==> src/rtl/pipe_pkg.sv <==
// rtl/pipe_pkg.sv - shared state encoding and width defaults for the pipeline stage controller
//
// Purpose : common types and constants imported by pipe_entry and pipe_stage_ctl.
// Contents: default field widths, stall counter width, the stage occupancy
//           enumeration and a saturating increment helper.
package pipe_pkg;

  localparam int DEF_DATA_W = 32;
  localparam int DEF_ADDR_W = 5;
  localparam int DEF_CTRL_W = 3;
  localparam int STALL_W    = 16;

  // Occupancy of the stage: no entry, main entry only, main plus skid entry.
  typedef enum logic [1:0] {
    ST_EMPTY = 2'd0,
    ST_ONE   = 2'd1,
    ST_TWO   = 2'd2
  } pipe_state_e;

  // Counts up by one and sticks at all-ones instead of wrapping.
  function automatic logic [STALL_W-1:0] sat_inc(input logic [STALL_W-1:0] v);
    return (&v) ? v : v + {{(STALL_W-1){1'b0}}, 1'b1};
  endfunction

endpackage

==> src/rtl/pipe_entry.sv <==
// rtl/pipe_entry.sv - one storage entry (valid bit plus instruction fields)
//
// Purpose : holds one instruction for the pipeline stage controller.
// Ports   : clk, rst (async, active-high)
//           ld     - capture d_* and set valid
//           clr    - drop the entry and zero its fields (wins over ld)
//           d_ctrl/d_rd/d_alu/d_rt - incoming fields
//           valid, q_ctrl/q_rd/q_alu/q_rt - stored entry
module pipe_entry
  import pipe_pkg::*;
#(
  parameter int DATA_W = DEF_DATA_W,
  parameter int ADDR_W = DEF_ADDR_W,
  parameter int CTRL_W = DEF_CTRL_W
) (
  input  logic              clk,
  input  logic              rst,
  input  logic              ld,
  input  logic              clr,
  input  logic [CTRL_W-1:0] d_ctrl,
  input  logic [ADDR_W-1:0] d_rd,
  input  logic [DATA_W-1:0] d_alu,
  input  logic [DATA_W-1:0] d_rt,
  output logic              valid,
  output logic [CTRL_W-1:0] q_ctrl,
  output logic [ADDR_W-1:0] q_rd,
  output logic [DATA_W-1:0] q_alu,
  output logic [DATA_W-1:0] q_rt
);

  always_ff @(posedge clk or posedge rst) begin
    if (rst) begin
      valid  <= 1'b0;
      q_ctrl <= '0;
      q_rd   <= '0;
      q_alu  <= '0;
      q_rt   <= '0;
    end else if (clr) begin
      valid  <= 1'b0;
      q_ctrl <= '0;
      q_rd   <= '0;
      q_alu  <= '0;
      q_rt   <= '0;
    end else if (ld) begin
      valid  <= 1'b1;
      q_ctrl <= d_ctrl;
      q_rd   <= d_rd;
      q_alu  <= d_alu;
      q_rt   <= d_rt;
    end
  end

endmodule

==> src/rtl/pipe_stage_ctl.sv <==
// rtl/pipe_stage_ctl.sv - valid/ready pipeline register stage with optional skid entry
//
// Purpose : registers ctrl/rd/alu/rt between two pipeline stages with
//           valid/ready handshaking, flush, and a back-pressure counter.
// Params  : DATA_W, ADDR_W, CTRL_W field widths; SKID=1 registered-ready
//           two-entry mode, SKID=0 single entry with pass-through ready.
// Ports   : clk, rst (async, active-high)
//           in_valid/in_ready, in_ctrl/in_rd/in_alu/in_rt - upstream side
//           flush - drop everything held, and any same-cycle push
//           out_valid/out_ready, out_ctrl/out_rd/out_alu/out_rt - downstream side
//           stall_cnt - saturating count of cycles with out_valid && !out_ready
module pipe_stage_ctl
  import pipe_pkg::*;
#(
  parameter int DATA_W = DEF_DATA_W,
  parameter int ADDR_W = DEF_ADDR_W,
  parameter int CTRL_W = DEF_CTRL_W,
  parameter int SKID   = 1
) (
  input  logic               clk,
  input  logic               rst,
  input  logic               in_valid,
  output logic               in_ready,
  input  logic [CTRL_W-1:0]  in_ctrl,
  input  logic [ADDR_W-1:0]  in_rd,
  input  logic [DATA_W-1:0]  in_alu,
  input  logic [DATA_W-1:0]  in_rt,
  input  logic               flush,
  output logic               out_valid,
  input  logic               out_ready,
  output logic [CTRL_W-1:0]  out_ctrl,
  output logic [ADDR_W-1:0]  out_rd,
  output logic [DATA_W-1:0]  out_alu,
  output logic [DATA_W-1:0]  out_rt,
  output logic [STALL_W-1:0] stall_cnt
);

  pipe_state_e state, state_n;

  logic push, pop;
  logic main_ld, main_clr, skid_ld, skid_clr;

  logic              main_valid, skid_valid;
  logic [CTRL_W-1:0] main_ctrl, skid_ctrl, main_d_ctrl;
  logic [ADDR_W-1:0] main_rd, skid_rd, main_d_rd;
  logic [DATA_W-1:0] main_alu, skid_alu, main_d_alu;
  logic [DATA_W-1:0] main_rt, skid_rt, main_d_rt;

  assign push = in_valid && in_ready;
  assign pop  = main_valid && out_ready;

  always_ff @(posedge clk or posedge rst) begin
    if (rst) state <= ST_EMPTY;
    else     state <= state_n;
  end

  always_comb begin
    state_n  = state;
    main_ld  = 1'b0;
    main_clr = 1'b0;
    skid_ld  = 1'b0;
    skid_clr = 1'b0;
    if (flush) begin
      state_n  = ST_EMPTY;
      main_clr = 1'b1;
      skid_clr = 1'b1;
    end else begin
      case (state)
        ST_EMPTY: begin
          if (push) begin
            main_ld = 1'b1;
            state_n = ST_ONE;
          end
        end
        ST_ONE: begin
          if (push && pop) begin
            main_ld = 1'b1;
          end else if (pop) begin
            main_clr = 1'b1;
            state_n  = ST_EMPTY;
          end else if (push && (SKID != 0)) begin
            // Downstream is stalled but ready was already promised upstream:
            // park the arrival in the skid entry.
            skid_ld = 1'b1;
            state_n = ST_TWO;
          end
        end
        ST_TWO: begin
          if (pop) begin
            main_ld  = 1'b1;
            skid_clr = 1'b1;
            state_n  = ST_ONE;
          end
        end
        default: begin
          state_n  = ST_EMPTY;
          main_clr = 1'b1;
          skid_clr = 1'b1;
        end
      endcase
    end
  end

  // The main entry refills from the skid entry whenever it holds something
  // (only the TWO->ONE pop); otherwise it takes the upstream instruction.
  always_comb begin
    main_d_ctrl = in_ctrl;
    main_d_rd   = in_rd;
    main_d_alu  = in_alu;
    main_d_rt   = in_rt;
    if (skid_valid) begin
      main_d_ctrl = skid_ctrl;
      main_d_rd   = skid_rd;
      main_d_alu  = skid_alu;
      main_d_rt   = skid_rt;
    end
  end

  pipe_entry #(
    .DATA_W (DATA_W),
    .ADDR_W (ADDR_W),
    .CTRL_W (CTRL_W)
  ) u_main (
    .clk    (clk),
    .rst    (rst),
    .ld     (main_ld),
    .clr    (main_clr),
    .d_ctrl (main_d_ctrl),
    .d_rd   (main_d_rd),
    .d_alu  (main_d_alu),
    .d_rt   (main_d_rt),
    .valid  (main_valid),
    .q_ctrl (main_ctrl),
    .q_rd   (main_rd),
    .q_alu  (main_alu),
    .q_rt   (main_rt)
  );

  pipe_entry #(
    .DATA_W (DATA_W),
    .ADDR_W (ADDR_W),
    .CTRL_W (CTRL_W)
  ) u_skid (
    .clk    (clk),
    .rst    (rst),
    .ld     (skid_ld),
    .clr    (skid_clr),
    .d_ctrl (in_ctrl),
    .d_rd   (in_rd),
    .d_alu  (in_alu),
    .d_rt   (in_rt),
    .valid  (skid_valid),
    .q_ctrl (skid_ctrl),
    .q_rd   (skid_rd),
    .q_alu  (skid_alu),
    .q_rt   (skid_rt)
  );

  generate
    if (SKID != 0) begin : g_skid
      // Registered from the next state so in_ready never depends on out_ready
      // within the same cycle; the skid entry absorbs the one-cycle lag.
      logic in_ready_q;
      always_ff @(posedge clk or posedge rst) begin
        if (rst) in_ready_q <= 1'b1;
        else     in_ready_q <= (state_n != ST_TWO);
      end
      assign in_ready = in_ready_q;
    end else begin : g_pass
      assign in_ready = out_ready || !main_valid;
    end
  endgenerate

  assign out_valid = main_valid;
  assign out_ctrl  = main_valid ? main_ctrl : '0;
  assign out_rd    = main_rd;
  assign out_alu   = main_alu;
  assign out_rt    = main_rt;

  always_ff @(posedge clk or posedge rst) begin
    if (rst)                          stall_cnt <= '0;
    else if (main_valid && !out_ready) stall_cnt <= sat_inc(stall_cnt);
  end

endmodule

==> config.mk <==
export PLATFORM = asap7
export DESIGN_NAME = pipe_stage_ctl
export DESIGN_NICKNAME = d
export VERILOG_FILES = /design/src/rtl/pipe_pkg.sv /design/src/rtl/pipe_entry.sv /design/src/rtl/pipe_stage_ctl.sv
export SDC_FILE = /design/constraint.sdc
export NUM_CORES = 1
export LEC_CHECK = 0
export BUFFER_PORTS_ARGS = -buffer_cell BUFx2_ASAP7_75t_R
export CAP_MARGIN = 15
export CORE_ASPECT_RATIO = 1.2
export CORE_MARGIN = 3
export CORE_UTILIZATION = 58
export CORNER = TC
export CTS_BUF_LIST = BUFx16f_ASAP7_75t_R
export CTS_CLUSTER_DIAMETER = 50
export CTS_CLUSTER_SIZE = 10
export DETAILED_ROUTE_END_ITERATION = 8
export MAX_ROUTING_LAYER = M5
export PLACE_DENSITY = 0.82
export SLEW_MARGIN = 20
export SYNTH_ARGS = -nofsm -noshare
export SYNTH_HDL_FRONTEND = slang
export SYNTH_HIERARCHICAL = 1
export SYNTH_MINIMUM_KEEP_SIZE = 0
export SYNTH_SLANG_ARGS = --single-unit
==> constraint.sdc <==
# times in ps, capacitances in fF
create_clock -name clk -period 340 [get_ports clk]
set_clock_uncertainty 20 [all_clocks]
set_input_delay 17 -clock clk [delete_from_list [all_inputs] [get_ports clk]]
set_output_delay 17 -clock clk [all_outputs]
set_load 0.5 [all_outputs]
==> impl_metrics.ini, run 1 <==
[status]
status = finished, violations left
violations = setup timing

[power]
p_leak_uw = 0.150
vdd_drop_max_mv = 5.65
total_power_uw = 1380
p_per_area_mw_per_mm2 = 7870

[hold_path]
hp-class = input port to register
hold-path-cell-count = 4
whs_endpoint = state[0]$_DFF_PP0_
hp-start = in_valid

[critical_path]
r2r_slack_ps = -12
slowest_stage = DFFASRHQNx1
r2r_start = u_main/valid$_DFFE_PP0P_
reg2reg_depth = 8
required_ps = 360
critical_path_arrival_ps = 372
cp_cell_sequence = INVx1, AND2x2, AND2x2, OA21x2, OA21x2, BUFx12f, AND2x2, OA21x2
start_kind = register
cp-end-kind = register
reg2reg_to = u_main/q_rt[22]$_DFFE_PP0P_
crit_fanout = 55
critical_path.max_stage_delay_ps = 56
crit_type = register to register

[global_route]
grt_max_degree = 74
grt_pass1_wl_microns = 4860
grt-ovfl-total = 0
grt_pass1_vias = 9278
grt_usage_pct = 10.4

[routing]
viasPerCell = 6.06
drcViolationCount = 0
postRouteAntennaNets = 0
vias = 10000
routedWlPerCell_microns = 1.87
drt_wl_total_microns = 3090
initialDrtViolationCount = 179
dr.pass1.iters = 3

[sta]
max_freq_mhz = 2840
setup-violations-final = 14
fin_crit_ps = 352
worst_slew_pin_slew_ps = 180
hold_viol = 0
relSlewSlack_pct = 43.9
finalCritPeriodShare_pct = 104
setup_ws_ps = -12.1
maxSlewViolCount = 0

[final_layout]
final_layout_size_suffix_gt1_share_pct = 50.0
instances_no_fill = 1653
n_antenna_cell = 0
n_fill_cell = 1197
post-route-cell-area_sq_um = 175
area_growth_pct = 27.1
num-nets-final = 1595

[yosys]
postSynthCellCount = 1052
synth_top_area_share_pct = 45.4
ys_seq_area_share_pct = 45.4
async_reset_ff_share_pct = 100
ys_dominant_reg_cell = DFFASRHQNx1
synth_top_area_cell = DFFASRHQNx1
yosysUniqueCellTypes = 24
yosys-top-cells-area = DFFASRHQNx1, AND2x2, OA21x2, NOR2x1, INVx1
synth_top_cells_by_count = AND2x2, INVx1, DFFASRHQNx1
syn_area_per_cell_sq_um = 0.131
yosysWarnings = 34
synth_area_sq_um = 138
yosys.cell_count.top_type = AND2x2
synth_seq_cells = 165

[clock_network]
cts_sinks = 165
cts_tree = done
clk_pin_slew_ps = 12
cts_root_buf = BUFx16f
cts.htree.levels = 4
clkLatencyLatePin_ps = 60
postCtsSetupRepairBufs = 0
cts_buffer_depth = 2
cts_buffers = 17

[place]
dp.cells = 1469
place_area_sq_um = 157
gp_congestion = 0.582
hpwl_microns = 2150
io_buffers = 166

[die]
initial_utilization_pct = 59.6
dieArea_sq_um = 459
num_io_pins = 167
rows = 61
core-area_sq_um = 231
chipHeight_microns = 22.9
die_w_microns = 20.1

[run]
maxCapViolations = 0
-- worst max-delay path: cells and delay by family, from the launching register on --
family                 cells  cell delay [ps]
buffers and inverters      2               44
flip-flops                 1               56
AO/OA/AOI/OAI              3               78
AND/OR/NAND/NOR            3               93
-- power by group --
group | switching [uW] | leakage [uW] | internal, uW
clock network | 250 | 0.00992 | 358
logic | 161 | 0.116 | 159
registers | 35.3 | 0.0245 | 414
-- per-stage QoR --
step | worst slack, ps | setup TNS [ps] | util [%] | hold WS (ps)
finish | -12.1 | -118 | 75.7 | 4.64
global route | -8.46 | -83.6 | 75.7 | 1.53
CTS | 8.82 | 0 | 75.5 | 2.01
detailed placement | 13.7 | 0 | 67.9 | 9.51
global placement | 20.1 | 0 | 67.9 | 8.77
floorplan | 28.7 | 0 | - | -6.39
-- layer usage --
metal / up-vias / wire (microns) / global-route usage (%)
M6: 0 / 0 / -
M2: 5391 / 1090 / 16.9
M7: - / 0 / -
M4: 101 / 346 / 3.28
M3: 580 / 1520 / 16.3
M5: 0 / 139 / 2.62
M1: 3951 / - / -
-- state kept, by name, indices dropped and copies added (netlist names) --
signal	cells
u_skid/q_rd	5
u_main/valid	1
u_main/q_alu	32
in_ready	1
u_main/q_rd	5
u_skid/valid	1
u_skid/q_alu	32
stall_cnt	16
u_main/q_ctrl	3
u_main/q_rt	32
state	2
u_skid/q_rt	32
u_skid/q_ctrl	3
-- how the worst max path moves through the flow --
| stage | slack, ps | endpoint | cells after the start | from |
|---|---|---|---|---|
| 2_1_floorplan | 29 | u_main/q_alu[0]$_DFFE_PP0P_ | 10 | u_main/valid$_DFFE_PP0P_ |
| 3_3_place_gp | 20 | u_main/q_alu[10]$_DFFE_PP0P_ | 8 | u_main/valid$_DFFE_PP0P_ |
| 3_5_place_dp | 14 | u_main/q_alu[10]$_DFFE_PP0P_ | 8 | u_main/valid$_DFFE_PP0P_ |
| 4_1_cts | 9 | u_main/q_alu[10]$_DFFE_PP0P_ | 8 | u_main/valid$_DFFE_PP0P_ |
| 5_1_grt | -8 | u_main/q_rt[22]$_DFFE_PP0P_ | 8 | u_main/valid$_DFFE_PP0P_ |
| 6_report | -12 | u_main/q_rt[22]$_DFFE_PP0P_ | 8 | u_main/valid$_DFFE_PP0P_ |
-- kinds of logic (layout without fill, tap and decap cells) --
family / after synthesis / after routing / share of synthesized area (%)
other: 3 / 165 / 0.0953
AO/OA/AOI/OAI: 231 / 231 / 16.3
XOR/XNOR: 12 / 12 / 1.49
flip-flops: 165 / 165 / 45.4
AND/OR/NAND/NOR: 403 / 403 / 25.9
buffers and inverters: 238 / 555 / 10.8
-- timing repair --
| action | 4_1_cts | 5_1_grt |
|---|---|---|
| hold buffers | 152 | 0 |
| gates resized for setup | 0 | 7 |
| hold endpoints to repair | 226 | 0 |
| setup endpoints to repair | 0 | 35 |
-- placed cells by master (no fill, tap or decap), types with 3 or more instances in the layout --
| cell | count |
|---|---|
| NOR2x1 | 151 |
| DFFASRHQNx1 | 165 |
| TIEHIx1 | 165 |
| AND4x1 | 4 |
| XNOR2x1 | 9 |
| AND2x4 | 3 |
| XNOR2x2 | 3 |
| NAND2x1 | 4 |
| INVx1 | 170 |
| OR3x1 | 5 |
| INVx2 | 11 |
| OA21x2 | 152 |
| INVx4 | 3 |
| BUFx16f | 17 |
| OR4x1 | 5 |
| AO21x1 | 76 |
| AND3x1 | 5 |
| BUFx2 | 318 |
| BUFx6f | 14 |
| AND2x2 | 219 |
| INVx3 | 4 |
| BUFx3 | 13 |
-- layout make-up --
type | count | area [sq um] | area share [%]
Sequential cell | 165 | 62.5 | 35.7
Multi-Input combinational cell | 646 | 60.4 | 34.5
Timing Repair Buffer | 347 | 26.9 | 15.4
Inverter | 176 | 7.83 | 4.47
Tie cell | 165 | 7.22 | 4.12
Clock buffer | 17 | 5.45 | 3.12
Tap cell | 122 | 3.56 | 2.03
Clock inverter | 15 | 1.14 | 0.650
Note: power is estimated with default switching activity, not from simulation.
==> run 2, diff against run 1 <==
--- a/config.mk
+++ b/config.mk
@@ -5,18 +5,18 @@
 export SDC_FILE = /design/constraint.sdc
 export NUM_CORES = 1
 export LEC_CHECK = 0
+export ABC_AREA = 1
 export BUFFER_PORTS_ARGS = -buffer_cell BUFx2_ASAP7_75t_R
 export CAP_MARGIN = 15
 export CORE_ASPECT_RATIO = 1.2
-export CORE_MARGIN = 3
-export CORE_UTILIZATION = 58
+export CORE_UTILIZATION = 59
 export CORNER = TC
 export CTS_BUF_LIST = BUFx16f_ASAP7_75t_R
 export CTS_CLUSTER_DIAMETER = 50
-export CTS_CLUSTER_SIZE = 10
+export CTS_CLUSTER_SIZE = 24
 export DETAILED_ROUTE_END_ITERATION = 8
 export MAX_ROUTING_LAYER = M5
-export PLACE_DENSITY = 0.82
+export PLACE_DENSITY = 0.83
 export SLEW_MARGIN = 20
 export SYNTH_ARGS = -nofsm -noshare
 export SYNTH_HDL_FRONTEND = slang
==> run 2 against run 1 <==
  * The flow finishes with violations (hold timing)
  * Clock power increased by 1%
  * Final area increased by 11%
  * Register-to-register slack improved by 15 ps
==> impl_metrics.ini, run 2 <==
[status]
status = finished, violations left
violations = hold timing

[routing]
routedWlPerCell_microns = 1.78
vias = 11200
dr.pass1.iters = 4
initialDrtViolationCount = 190
postRouteAntennaNets = 0
drcViolationCount = 0
drt_wl_total_microns = 3210
viasPerCell = 6.20

[clock_network]
cts_root_buf = BUFx16f
clk_pin_slew_ps = 12
cts_buffers = 17
cts_buffer_depth = 2
clkLatencyLatePin_ps = 63
cts_tree = done
cts.htree.levels = 4
postCtsSetupRepairBufs = 0
cts_sinks = 165

[hold_path]
whs_endpoint = u_skid/q_ctrl[2]$_DFFE_PP0P_
hold-path-cell-count = 5
hp-class = input port to register
hp-start = in_ctrl[2]

[critical_path]
crit_type = register to register
reg2reg_to = u_main/q_rt[30]$_DFFE_PP0P_
crit_top_cell = AO21x1
crit_buf_inv = 2
crit_fanout = 36
required_ps = 371
cp-end-kind = register
critical_path_arrival_ps = 368
reg2reg_depth = 8
r2r_slack_ps = 3
crit_family = simple AND/OR/NAND/NOR gates
cp.depth = 8
cp_cell_sequence = INVx1, NOR2x1, AO21x1, AO21x1, AND2x2, BUFx8, NAND3x1, NAND2x2
start_kind = register
r2r_start = state[0]$_DFF_PP0_
critical_path.max_stage_delay_ps = 67
slowest_stage = DFFASRHQNx1

[die]
dieArea_sq_um = 319
initial_utilization_pct = 59.6
core-area_sq_um = 249
rows = 64
num_io_pins = 167
die_w_microns = 16.5
chipHeight_microns = 19.4

[final_layout]
n_fill_cell = 1101
mostFrequentLayoutCells = BUFx2, NAND2x1, INVx1
final_layout_size_suffix_gt1_share_pct = 37.3
layout_commonest_cell = BUFx2
num-nets-final = 1735
area_growth_pct = 30.9
n_antenna_cell = 0

[run]
maxCapViolations = 0

[power]
p_int_uw = 899
p_per_area_mw_per_mm2 = 7150
switching_share_pct = 35.3
power.net_switching_uw = 491
pwr-share-clk_pct = 44.2
vdd_drop_max_mv = 5.34
comb_power_share_pct = 25.8
seqPwrFrac_pct = 30.0
p_leak_uw = 0.152

[sta]
whs_ps = -0.829
setup_ws_ps = 2.64
worst_slew_pin_slew_ps = 159
setup-tns-final_ps = 0
maxSlewViolCount = 0
rsz0062_at_grt = true
relSlewSlack_pct = 50.2
finalCritPeriodShare_pct = 99.2
setup-violations-final = 0
fin_crit_ps = 337
max_freq_mhz = 2960
hold_viol = 1

[yosys]
syn_area_per_cell_sq_um = 0.135
ys_seq_area_share_pct = 42.1
synth_top_cells_by_count = NAND2x1, INVx1, DFFASRHQNx1
yosysWarnings = 34
synth_top_area_cell = DFFASRHQNx1
postSynthCellCount = 1097
async_reset_ff_share_pct = 100
ys_dominant_reg_cell = DFFASRHQNx1
yosys.cell_count.top_type = NAND2x1
synth_top_area_share_pct = 42.1
yosys-top-cells-area = DFFASRHQNx1, NAND2x1, NAND3x1, AOI21x1, INVx1
yosysUniqueCellTypes = 23
synth_area_sq_um = 148
synth_seq_cells = 165

[global_route]
use_m3_pct = 29.1
m4_usage_pct = 2.98
grt_use_m2_pct = 26.3
grt_usage_pct = 16.5
grt-ovfl-total = 0
grt-busiest-layer = M3
grt_pass1_wl_microns = 5230
grt_pass1_vias = 11100
grt_max_degree = 51

[place]
pre_cts_ws_ps = 7.65
hpwl_microns = 1990
io_buffers = 166
gp_congestion = 0.618
[run 2: cell types whose count changed after synthesis, sizes merged, moves of 9 or more]
cell   delta
AOI21    +70
OA21    -149
NOR2    -127
XNOR2    -12
OAI21    +13
XOR2      +9
NAND2   +311
NAND3    +79
AND2    -144
[run 2: worst max path at each step]
stage | from | to | slack (ps)
global route | state[1]$_DFF_PP0_ | u_main/q_rt[2]$_DFFE_PP0P_ | -6
global placement | state[1]$_DFF_PP0_ | u_main/q_rd[4]$_DFFE_PP0P_ | 11
finish | state[0]$_DFF_PP0_ | u_main/q_rt[30]$_DFFE_PP0P_ | 3
detailed placement | state[1]$_DFF_PP0_ | u_main/q_ctrl[1]$_DFFE_PP0P_ | 8
CTS | state[0]$_DFF_PP0_ | u_main/q_rd[4]$_DFFE_PP0P_ | 3
floorplan | state[1]$_DFF_PP0_ | u_main/q_rt[24]$_DFFE_PP0P_ | 28
[run 2: what timing repair did]
action	4_1_cts	5_1_grt
gates resized for setup	0	7
hold buffers	243	0
endpoints found under the setup margin	0	67
endpoints found under the hold margin	218	0
[run 2: tightest hold or removal path: cells and delay by family]
family        cells  cell delay, ps
simple gates      2              26
buf+inv           3              53
[run 2: per-layer routing]
layer,routed length [microns],vias up
M7,0,-
M1,-,4269
M5,114,0
M3,1750,719
M6,0,0
M4,298,116
M2,1050,6047
[run 2: cell type report]
class | instances | area, sq um | share of cell area [%]
clock inverter | 15 | 1.15 | 0.593
tie | 165 | 7.22 | 3.72
sequential | 165 | 62.5 | 32.2
timing repair buffer | 443 | 33.9 | 17.4
clock buffer | 17 | 5.45 | 2.81
tap | 128 | 3.73 | 1.92
inverter | 181 | 8.05 | 4.14
multi-input combinational | 685 | 72.2 | 37.2
[run 2: metrics by stage]
step | std cells | util [%] | total power [uW] | hold slack [ps] | cell area [sq um]
2_1_floorplan | 1259 | - | 664 | 5.52 | 155
3_3_place_gp | 1524 | 68.0 | 737 | 9.51 | 170
3_5_place_dp | 1524 | 68.0 | 740 | 10.4 | 170
4_1_cts | 1799 | 77.8 | 1390 | 0.0442 | 194
5_1_grt | 1799 | 78.0 | 1430 | 0.449 | 194
6_report | 1799 | 78.0 | 1390 | -0.829 | 194
[run 2: power by group through the flow]
stage	clock network (uW)	registers, uW	logic [uW]
5_1_grt	633	419	376
2_1_floorplan	0	424	239
3_5_place_dp	0	424	315
6_report	614	417	359
3_3_place_gp	0	424	313
4_1_cts	616	417	355
[run 2: kinds of logic (layout without fill, tap and decap cells)]
| family | count (synthesis) | in the layout | share of synthesized area, % |
|---|---|---|---|
| AOI/OAI and AO/OA | 166 | 166 | 11.5 |
| xor gates and xnor gates | 9 | 9 | 0.973 |
| buffers and inverters | 244 | 656 | 9.32 |
| DFF | 165 | 165 | 42.1 |
| other | 3 | 165 | 0.0884 |
| and+or+nand+nor | 510 | 510 | 36.0 |
